**config.mk**
```make
export PLATFORM = ihp-sg13g2
export DESIGN_NAME = uart_tx_engine
export DESIGN_NICKNAME = d
export VERILOG_FILES = /design/src/rtl/uart_pkg.sv /design/src/rtl/uart_baud_counter.sv /design/src/rtl/uart_tx_engine.sv
export SDC_FILE = /design/constraint.sdc
export NUM_CORES = 1
export LEC_CHECK = 0
export BUFFER_PORTS_ARGS = -buffer_cell sg13g2_buf_2
export CAP_MARGIN = 5
export CORE_MARGIN = 24
export CORE_UTILIZATION = 36
export CTS_CLUSTER_DIAMETER = 100
export DETAILED_ROUTE_END_ITERATION = 7
export PLACE_DENSITY = 0.53
export SETUP_SLACK_MARGIN = 0.4
export SLEW_MARGIN = 30
export SYNTH_ARGS = -nofsm -noshare
export SYNTH_HDL_FRONTEND = slang
export SYNTH_HIERARCHICAL = 1
export SYNTH_SLANG_ARGS = --single-unit
```
**constraint.sdc**
```tcl
create_clock -name clk -period 1.95 [get_ports clk]
set_clock_uncertainty 0.15 [all_clocks]
set_input_delay 0.585 -clock clk [delete_from_list [all_inputs] [get_ports clk]]
set_output_delay 0.585 -clock clk [all_outputs]
set_load 0.005 [all_outputs]
```
**src/rtl/uart_pkg.sv**
```systemverilog
// Shared types and constants for the UART transmit path.
package uart_pkg;

    typedef enum logic [2:0] {
        IDLE,
        START,
        DATA,
        PARITY,
        STOP
    } uart_tx_state_t;

    localparam int   UART_DATA_BITS = 8;
    localparam logic UART_START_LVL = 1'b0;
    localparam logic UART_STOP_LVL  = 1'b1;
    localparam logic UART_IDLE_LVL  = 1'b1;

    // Even parity: the parity bit makes the total count of ones even.
    function automatic logic even_parity(input logic [UART_DATA_BITS-1:0] data);
        return ^data;
    endfunction

endpackage

```
**src/rtl/uart_baud_counter.sv**
```systemverilog
// Bit-period timer: counts 0..CLKS_PER_BIT-1 and flags the last cycle of each bit.
module uart_baud_counter #(
    parameter int CLKS_PER_BIT = 16
) (
    input  logic clk,
    input  logic reset,
    input  logic clear,
    output logic bit_done
);

    localparam int              CW   = $clog2(CLKS_PER_BIT);
    localparam logic [CW-1:0]   LAST = CW'(CLKS_PER_BIT - 1);

    logic [CW-1:0] r_cnt;

    always_ff @(posedge clk) begin
        if (reset || clear) begin
            r_cnt <= '0;
        end else if (r_cnt == LAST) begin
            r_cnt <= '0;
        end else begin
            r_cnt <= r_cnt + CW'(1);
        end
    end

    assign bit_done = (r_cnt == LAST);

endmodule

```
**src/rtl/uart_tx_engine.sv**
```systemverilog
// UART byte serializer with a one-entry holding register for gapless frames.
// Define UART_TX_PARITY_EN to insert an even-parity bit before the stop bit.
module uart_tx_engine
    import uart_pkg::*;
#(
    parameter int CLKS_PER_BIT = 16
) (
    input  logic                      clk,
    input  logic                      reset,
    input  logic                      load_byte,
    input  logic [UART_DATA_BITS-1:0] byte_in,
    output logic                      ready,
    output logic                      busy,
    output logic                      tx,
    output logic                      byte_sent,
    output logic                      overrun
);

    uart_tx_state_t            r_state;
    logic [UART_DATA_BITS-1:0] r_hold;
    logic                      r_hold_full;
    logic                      r_ready;
    logic [UART_DATA_BITS-1:0] r_shift;
    logic [2:0]                r_bit_cnt;
    logic                      r_tx;
    logic                      r_busy;
    logic                      r_byte_sent;
    logic                      r_overrun;
`ifdef UART_TX_PARITY_EN
    logic                      r_parity;
`endif

    logic w_bit_done;
    logic w_accept;
    logic w_load;

    // Strobes are judged against the registered ready, even if the holding
    // register empties on the same edge.
    assign w_accept = load_byte && r_ready;
    assign w_load   = r_hold_full &&
                      ((r_state == IDLE) || ((r_state == STOP) && w_bit_done));

    uart_baud_counter #(
        .CLKS_PER_BIT(CLKS_PER_BIT)
    ) u_baud (
        .clk      (clk),
        .reset    (reset),
        .clear    (w_load),
        .bit_done (w_bit_done)
    );

    always_ff @(posedge clk) begin
        if (reset) begin
            r_state     <= IDLE;
            r_hold      <= '0;
            r_hold_full <= 1'b0;
            r_ready     <= 1'b1;
            r_shift     <= '0;
            r_bit_cnt   <= '0;
            r_tx        <= UART_IDLE_LVL;
            r_busy      <= 1'b0;
            r_byte_sent <= 1'b0;
            r_overrun   <= 1'b0;
`ifdef UART_TX_PARITY_EN
            r_parity    <= 1'b0;
`endif
        end else begin
            r_byte_sent <= 1'b0;
            r_overrun   <= load_byte && !r_ready;

            if (w_accept) begin
                r_hold      <= byte_in;
                r_hold_full <= 1'b1;
                r_ready     <= 1'b0;
            end else if (w_load) begin
                r_hold_full <= 1'b0;
                r_ready     <= 1'b1;
            end

            case (r_state)
                IDLE: begin
                    r_tx   <= UART_IDLE_LVL;
                    r_busy <= 1'b0;
                end
                START: begin
                    if (w_bit_done) begin
                        r_state   <= DATA;
                        r_bit_cnt <= '0;
                        r_tx      <= r_shift[0];
                    end
                end
                DATA: begin
                    if (w_bit_done) begin
                        if (r_bit_cnt == 3'(UART_DATA_BITS - 1)) begin
`ifdef UART_TX_PARITY_EN
                            r_state <= PARITY;
                            r_tx    <= r_parity;
`else
                            r_state <= STOP;
                            r_tx    <= UART_STOP_LVL;
`endif
                        end else begin
                            r_bit_cnt <= r_bit_cnt + 3'd1;
                            r_shift   <= r_shift >> 1;
                            r_tx      <= r_shift[1];
                        end
                    end
                end
`ifdef UART_TX_PARITY_EN
                PARITY: begin
                    if (w_bit_done) begin
                        r_state <= STOP;
                        r_tx    <= UART_STOP_LVL;
                    end
                end
`endif
                STOP: begin
                    if (w_bit_done) begin
                        r_byte_sent <= 1'b1;
                        r_state     <= IDLE;
                        r_busy      <= 1'b0;
                        r_tx        <= UART_IDLE_LVL;
                    end
                end
                default: begin
                    r_state <= IDLE;
                    r_tx    <= UART_IDLE_LVL;
                    r_busy  <= 1'b0;
                end
            endcase

            // Loading overrides the IDLE/STOP outcome above so a queued byte
            // starts on the very next bit period.
            if (w_load) begin
                r_shift <= r_hold;
                r_state <= START;
                r_tx    <= UART_START_LVL;
                r_busy  <= 1'b1;
`ifdef UART_TX_PARITY_EN
                r_parity <= even_parity(r_hold);
`endif
            end
        end
    end

    assign ready     = r_ready;
    assign busy      = r_busy;
    assign tx        = r_tx;
    assign byte_sent = r_byte_sent;
    assign overrun   = r_overrun;

endmodule
```
==> impl_metrics.toml, run 1 <==
[run_status]
status = "finished clean"

[die]
die_w_um = 137
die_h_um = 137
io_pins = 16
die-area_sq_mm = 0.0187
start_util_pct = 38.5
core_sq_mm = 0.00738
tap_cells = 0
num_rows = 22

[synth]
yosysTopAreaCell = "dfrbpq_1"
synthesis.area_sq_mm = 0.00284
synth_top_area_share_pct = 55.1
ys_types = 28
synthTopCellsByCount = "dfrbpq_1, nand2_1, nor2_1"
syn_avg_cell_area_sq_um = 16.8
yosysMostFrequentCell = "dfrbpq_1"
syn_inst = 169
synth.area.top_cells = "dfrbpq_1, a21oi_1, nand2_1, nor2_1, o21ai_1"
yosys_warnings = 4
ys.flop_type = "dfrbpq_1"
synth-seq-area-share_pct = 55.1
synth_seq_cells = 32

[sta]
slew_viol_final = 0
tightest_slew_ns = 0.241
hold-worst-slack_ns = 0.143
setup_slack_ns = 0.500
finalHoldViolCount = 0
post-route-min-period_ns = 1.45
drv_fanout = 0
relSlewSlack_pct = 90.4
finalCritPeriodShare_pct = 74.3
rsz0062_at_grt = "false"
fmaxAchievable_ghz = 0.690
tns_ns = 0
setup_viol = 0

[placed_design]
pre_cts_slack_ns = 0.320
globalplace.congestion = 0.452
io_buffer_count = 15
dpl.hpwl_mm = 3.39
placed_cells = 217

[final_layout]
fin_nets = 241
syn2layout_area_growth_pct = 17.7
regArea_sq_mm = 0.00157
fillers = 465
multiInputGateArea_sq_mm = 0.00112
diodes = 0
drive_above_1_share_pct = 14.5
final_cell_count_no_fill = 228

[power]
sequentialPowerShare_pct = 69.9
p_sw_share_pct = 15.8
p_leak_nw = 262
p_int_mw = 1.13
irDropWorstVdd_mv = 2.30
comb_power_share_pct = 6.5
netSwitchingPower_mw = 0.213
pwr-share-clk_pct = 23.6
powerDensity_mw_per_mm2 = 402

[flow_run]
cap_violations = 0

[clocking]
clkSinkCount = 32
cts-htree-levels = 3
cts-buffers-inserted = 9
insertion_delay_ns = 0.22
cts_tree = "done"
cts_max_path_buffers = 2
clkSlewWorstSetupHoldPaths_ns = 0.04
root_buffer = "buf_4"

[critical_path]
reg2reg_slack_ns = 0.50
worstPathRequired_ns = 1.91
r2r_start = "u_baud/r_cnt[0]"
critPathArrivalTime_ns = 1.41
cp-end-kind = "register"
start_kind = "register"
worstPathMaxFanout = 8
critPathKind = "reg -> reg"
cp-startpoint = "u_baud/r_cnt[0]"

[routing]
wl_metal4_um = 102
wl_metal3_mm = 2.09
via_count = 1192
wl_per_cell_um = 19.6
drc_errors = 0
ant_nets = 0
drtIter0Drc = 43
via_per_inst = 5.23
routed_wl_mm = 4.47
firstDrtPassIters = 4
wl_metal2_mm = 2.27

[global_routing]
grt_pass1_vias = 1234
overflow = 0
grt_first_pass_wirelength_mm = 7.26
antenna_found_initial = 0
track_usage_pct = 3.44
grt_max_degree = 9

[worst_hold_path]
hold_path.class = "reg -> reg"
hp-start = "r_bit_cnt[2]"
## final timing paths
| path | endpoint | cells after the start |
|---|---|---|
| setup reg to reg | tx | 9 |
| hold reg to reg | r_bit_cnt[2] | 2 |
| setup / recovery | tx | 9 |
| hold / removal | r_bit_cnt[2] | 2 |
## placed cells by master, fill, tap and decap left out, types with 2 or more instances in the layout
| cell type | n |
|---|---|
| mux2_1 | 6 |
| a22oi_1 | 2 |
| nand2_1 | 21 |
| nand2b_1 | 4 |
| nor2_1 | 20 |
| nand3_1 | 4 |
| nor3_1 | 8 |
| inv_1 | 9 |
| nor4_1 | 2 |
| and2_1 | 5 |
| buf_2 | 18 |
| dfrbpq_1 | 32 |
| buf_4 | 10 |
| buf_1 | 9 |
| and3_1 | 2 |
| tiehi | 32 |
| o21ai_1 | 13 |
| xnor2_1 | 2 |
| a21oi_1 | 18 |
## repair_timing
action | 4_1_cts | 5_1_grt
hold endpoints to repair | 0 | 0
gates resized for setup | 2 | 3
setup buffers | 0 | 2
endpoints found under the setup margin | 8 | 9
hold buffers | 0 | 0
pin swaps | 0 | 4
## worst max-delay path, stage by stage, from the launching register on
cell and delay, ns:
dfrbpq_1 0.21, nand3_1 0.15, nor2_2 0.12, nand2b_1 0.13, nand3_1 0.11, buf_1 0.11, inv_2 0.07, buf_2 0.13
nor4_1 0.07, nand2b_1 0.09
## layer usage
metal   vias to the layer above  global-route usage [%]  part of all wire [%]
Metal5                        -                       0                     0
Metal4                        0                       0                   2.3
Metal3                       27                    6.05                    47
Metal2                      485                    7.89                    51
Metal1                      680                       -                     -
## kinds of logic (layout without fill, tap and decap cells)
| family | count (synthesis) | in the layout | share of synthesized area [%] |
|---|---|---|---|
| multiplexers | 6 | 6 | 3.83 |
| XOR/XNOR | 3 | 3 | 1.53 |
| AO/OA/AOI/OAI | 35 | 35 | 11.6 |
| AND/OR/NAND/NOR | 73 | 73 | 22.2 |
| other | 2 | 32 | 0.511 |
| flip-flops | 32 | 32 | 55.1 |
| buffers and inverters | 18 | 47 | 5.17 |
## power groups by stage
stage               registers (mW)  clock network (mW)  logic (mW)
floorplan                    0.946                   0      0.0584
global placement             0.949                   0      0.0853
detailed placement           0.950                   0      0.0864
CTS                          0.940               0.330      0.0870
global route                 0.943               0.356       0.102
finish                       0.940               0.317      0.0876
## cell type report
type	count	share of cell area [%]
sequential	32	46.8
inverter	10	1.68
tie	32	6.94
clock buffer	9	3.90
timing repair buffer	28	7.26
multi-input combinational	117	33.4
## state kept, by name, indices dropped and copies added (netlist names)
name,flops
r_hold,8
r_shift,8
u_baud/r_cnt,4
r_bit_cnt,3
r_state,3
busy,1
byte_sent,1
overrun,1
r_hold_full,1
ready,1
tx,1
## per-stage QoR
stage / instance area [sq um] / util, % / total power [mW]
finish: 3350 / 45.3 / 1.34
global route: 3350 / 45.3 / 1.40
CTS: 3320 / 45.0 / 1.36
detailed placement: 3190 / 43.2 / 1.04
global placement: 3190 / 43.2 / 1.03
floorplan: 3060 / - / 1.00
(Power assumes the default switching activity.)
==> inputs of run 2 (changes only) <==
Settings changed: PLACE_DENSITY 0.53 to 0.55.
Clock period 1.95 ns to 1.3 ns, I/O delays scaled along.
==> impl_metrics.toml, run 2 (synthesis gave the netlist of run 1 again) <==
[power]
netSwitchingPower_mw = 0.376
sequentialPowerShare_pct = 64.8
pwr-share-clk_pct = 26.0
post-layout-total-power_mw = 2.18
p_sw_share_pct = 17.2
irDropWorstVdd_mv = 3.17
p_leak_nw = 232
powerDensity_mw_per_mm2 = 556
p_int_mw = 1.80
comb_power_share_pct = 9.2

[sta]
slew_viol_final = 0
finalHoldViolCount = 0
finalCritPeriodShare_pct = 98.4
relSlewSlack_pct = 91.0
tns_ns = 0
drv_fanout = 0
rsz0062_at_grt = "true"
fmaxAchievable_ghz = 0.782
post-route-min-period_ns = 1.28
setup_viol = 0
tightest_slew_ns = 0.225

[placed_design]
dpl.hpwl_mm = 3.94
globalplace.congestion = 0.473
io_buffer_count = 15

[worst_hold_path]
min_path_cells = 2
hold_end = "r_bit_cnt[2]"
hp-start = "r_bit_cnt[2]"
hold_path.class = "reg -> reg"

[critical_path]
crit_chain = "nand3_1 > nor2_2 > buf_1 > nand3_1 > nor2b_2 > or4_1 > a21oi_2"
worstPathRequired_ns = 1.26
cpPeakStageDelay_ns = 0.19
crit_path_top_delay_cell = "dfrbpq_2"
r2r_start = "u_baud/r_cnt[0]"
cp-end-kind = "register"
critPathArrivalTime_ns = 1.24
path_common_cell = "nand3_1"
reg2reg_slack_ns = 0.02
path_buf_inv = 1
critPathKind = "reg -> reg"
start_kind = "register"
worstPathMaxFanout = 3
crit_family = "simple AND/OR/NAND/NOR gates"
reg2reg_to = "r_bit_cnt[1]"
reg2regPathDepth = 7

[clocking]
cts-buffers-inserted = 9
root_buffer = "buf_4"
clkSlewWorstSetupHoldPaths_ns = 0.04
insertion_delay_ns = 0.23
clkSinkCount = 32
cts_hold_buf = 0
cts-htree-levels = 3
cts_tree = "done"
cts_max_path_buffers = 2

[routing]
wl_metal4_um = 207
wl_metal2_mm = 2.99
firstDrtPassIters = 4
drc_errors = 0
wl_per_cell_um = 20.6
routed_wl_mm = 5.49
wl_metal3_mm = 2.30
ant_nets = 0
drtIter0Drc = 106
via_count = 1390
via_per_inst = 5.21

[global_routing]
grt_max_degree = 9
overflow = 0
antenna_found_initial = 0
grt_first_pass_wirelength_mm = 8.46
track_usage_pct = 4.05
grt_pass1_vias = 1416

[die]
core_sq_mm = 0.00738
die-area_sq_mm = 0.0187
die_w_um = 137
die_h_um = 137
num_rows = 22
io_pins = 16
tap_cells = 0
start_util_pct = 38.5

[final_layout]
top_regs = "r_hold: 8 flops, r_shift: 8 flops, u_baud/r_cnt: 4 flops"
fin_nets = 273
diodes = 0
syn2layout_area_growth_pct = 37.8
mostFrequentLayoutCells = "tiehi, buf_1, dfrbpq_1, buf_2, nor2_1"
drive_above_1_share_pct = 32.2

[run_status]
status = "finished clean"

[flow_run]
cap_violations = 0
run 2: changes by cell type in the layout (fill, tap and decap cells not counted), moves of 6 or more:
cell      before  now
dfrbpq_2       0    6
a21oi_1       18   11
nor2_2         1    7
buf_8          0    7
a21oi_2        0    7
dfrbpq_1      32   26
nor2_1        20   14
buf_1          9   32
nand2_2        0    9
nand2_1       21   12
buf_2         18   26
run 2: worst reg2reg max path: stages (launching register included):
cell and delay, ns:
dfrbpq_2 0.19, nand3_1 0.11, nor2_2 0.10, buf_1 0.12, nand3_1 0.12, nor2b_2 0.13, or4_1 0.17, a21oi_2 0.07
run 2: through the flow:
step	std cells	cell area, sq um	hold slack, ns	utilization (%)	setup WS [ns]
final	267	3920	0.151	53.1	0.0204
after global routing	267	3920	0.159	53.1	-0.0662
after detailed placement	230	3360	0.136	45.5	-0.0359
after floorplan	199	3150	0.106	-	-0.0665
after global placement	230	3360	0.133	45.5	-0.00684
after CTS	260	3740	0.145	50.6	0.0289
run 2: cell type report:
type / count / area [sq um]
Clock buffer: 16 / 181
Fill cell: 445 / 3470
Inverter: 10 / 59.9
Multi-Input combinational cell: 117 / 1260
Sequential cell: 32 / 1580
Tie cell: 32 / 232
Timing Repair Buffer: 60 / 611
run 2: per-layer routing:
layer	global-route usage (%)	part of all wire (%)	up-vias
Metal5	0	0	-
Metal4	0.166	3.8	0
Metal3	6.18	42	38
Metal2	10.4	54	599
Metal1	-	-	753
run 2: timing repair:
action / 4_1_cts / 5_1_grt
setup endpoints to repair: 28 / 36
pin swaps: 9 / 2
hold endpoints to repair: 0 / 0
setup buffers: 14 / 7
resized for setup: 21 / 22
run 2: power groups by stage:
| stage | registers [mW] | clock network [mW] | logic, mW |
|---|---|---|---|
| global route | 1.42 | 0.639 | 0.224 |
| global placement | 1.42 | 0 | 0.146 |
| detailed placement | 1.43 | 0 | 0.150 |
| floorplan | 1.42 | 0 | 0.100 |
| CTS | 1.41 | 0.586 | 0.173 |
| finish | 1.41 | 0.567 | 0.201 |
run 2: how the worst max path moves through the flow:
| stage | startpoint | slack, ns | to | cells past startpoint |
|---|---|---|---|---|
| 2_1_floorplan | u_baud/r_cnt[0] | -0.07 | r_shift[6] | 8 |
| 3_3_place_gp | u_baud/r_cnt[2] | -0.007 | r_shift[1] | 9 |
| 3_5_place_dp | u_baud/r_cnt[2] | -0.04 | r_shift[6] | 8 |
| 4_1_cts | u_baud/r_cnt[1] | 0.03 | r_bit_cnt[1] | 8 |
| 5_1_grt | u_baud/r_cnt[0] | -0.07 | r_shift[3] | 8 |
| 6_report | u_baud/r_cnt[0] | 0.02 | r_bit_cnt[1] | 7 |
==> inputs of run 3 (changes only) <==
Settings changed: CORE_MARGIN 24 to not set, CTS_CLUSTER_SIZE set to 4, PLACE_DENSITY 0.55 to 0.53.
Clock period 1.3 ns to 1.52 ns, I/O delays scaled along.
==> impl_metrics.toml, run 3 (synthesis gave the netlist of run 1 again) <==
[sta]
setup_viol = 0
slew_viol_final = 0
relSlewSlack_pct = 92.9
tns_ns = 0
drv_fanout = 0
rsz0062_at_grt = "true"
finalHoldViolCount = 0
tightest_slew_ns = 0.177
finalCritPeriodShare_pct = 91.0
hold-worst-slack_ns = 0.140
fmaxAchievable_ghz = 0.723
post-route-min-period_ns = 1.38

[die]
die-area_sq_mm = 0.0153
num_rows = 23
io_pins = 16
core_sq_mm = 0.00768
start_util_pct = 37.0
die_h_um = 124
die_w_um = 124
tap_cells = 0

[global_routing]
grt_first_pass_wirelength_mm = 8.32
grt_pass1_vias = 1403
grt_max_degree = 9
overflow = 0
antenna_found_initial = 0
track_usage_pct = 4.99

[critical_path]
worstPathMaxFanout = 2
critPathArrivalTime_ns = 1.33
cpPeakStageDelay_ns = 0.19
start_kind = "register"
cp-end-kind = "register"
worstPathRequired_ns = 1.47
crit_chain = "nand3_1 > buf_1 > buf_1 > buf_1 > buf_1 > buf_1 > buf_1 > buf_1 > buf_1 > buf_1 > xnor2_1 > nor3_2"
critPathKind = "reg -> reg"
path_common_cell = "buf_1"
crit_path_top_delay_cell = "dfrbpq_2"

[clocking]
cts_tree = "done"
clkSinkCount = 32
clkSlewWorstSetupHoldPaths_ns = 0.04
cts_hold_buf = 0
cts-buffers-inserted = 9
root_buffer = "buf_4"
cts_max_path_buffers = 2
cts-htree-levels = 3
insertion_delay_ns = 0.23

[routing]
drtIter0Drc = 42
wl_per_cell_um = 19.2
routed_wl_mm = 5.09
drc_errors = 0
via_count = 1333
via_per_inst = 5.03
firstDrtPassIters = 4
ant_nets = 0

[placed_design]
globalplace.congestion = 0.478
dpl.hpwl_mm = 3.43
placed_cells = 219
io_buffer_count = 15
placement.cell_area_sq_mm = 0.00323

[final_layout]
final_cell_area_sq_mm = 0.00383
final_cell_count_no_fill = 265
layout_commonest_cell = "buf_1"
diodes = 0
syn2layout_area_growth_pct = 34.7
fin_util_pct = 49.9
fin_nets = 271
mostFrequentLayoutCells = "buf_1, tiehi, dfrbpq_1"
drive_above_1_share_pct = 23.4
top_regs = "r_hold: 8 flops, r_shift: 8 flops, u_baud/r_cnt: 4 flops"

[worst_hold_path]
hold_path.class = "reg -> reg"

[flow_run]
cap_violations = 0

[power]
p_sw_share_pct = 16.7
netSwitchingPower_mw = 0.307
comb_power_share_pct = 8.1
powerDensity_mw_per_mm2 = 480
sequentialPowerShare_pct = 65.7
irDropWorstVdd_mv = 2.68
p_leak_nw = 258
pwr-share-clk_pct = 26.2
p_int_mw = 1.53

[run_status]
status = "finished clean"
==> run 3: area by class of cell <==
class / instances / area [sq um]
clock buffers: 16 / 181
fillers: 466 / 3850
inverters: 10 / 58.1
repair buffers: 58 / 593
flip-flops and latches: 32 / 1580
tie cells: 32 / 232
multi-input cells: 117 / 1180
==> run 3: layer usage <==
layer,wire length [um],track usage [%],part of all wire (%),vias to the layer above
Metal1,-,-,-,749
Metal2,2870,12.9,56,566
Metal3,2140,7.71,42,18
Metal4,88,0,1.7,0
Metal5,0,0,0,-
==> run 3: power groups by stage <==
stage	sequential (mW)	combinational, mW	clock [mW]
floorplan	1.21	0.0756	0
global placement	1.22	0.110	0
detailed placement	1.22	0.112	0
CTS	1.21	0.134	0.504
global route	1.21	0.169	0.548
finish	1.21	0.149	0.482
==> run 3: final timing paths <==
path | start | end | slack [ns] | depth (start not counted)
setup / recovery | u_baud/r_cnt[0] | u_baud/r_cnt[3] | 0.14 | 12
hold / removal | r_bit_cnt[2] | r_bit_cnt[2] | 0.14 | 2
setup reg to reg | u_baud/r_cnt[0] | u_baud/r_cnt[3] | 0.14 | 12
hold reg to reg | r_bit_cnt[2] | r_bit_cnt[2] | 0.14 | 2
==> run 3: timing repair <==
item                                   CTS  global route
pin swaps                               12             7
endpoints found under the hold margin    0             0
resized for setup                       24            14
setup endpoints to repair               24            27
setup buffers                           27             3
==> run 3: critical path, delay by kind of cell, from the launching register on <==
family        cells  cell delay [ns]
buf+inv           9             0.63
xor+xnor          1             0.10
flops             1             0.19
simple gates      2             0.20
==> run 3: metrics by stage <==
stage	setup slack, ns	power [mW]
4_1_cts	0.235	1.84
5_1_grt	0.0624	1.92
3_3_place_gp	0.0971	1.33
2_1_floorplan	0.154	1.29
3_5_place_dp	0.0403	1.33
6_report	0.137	1.84
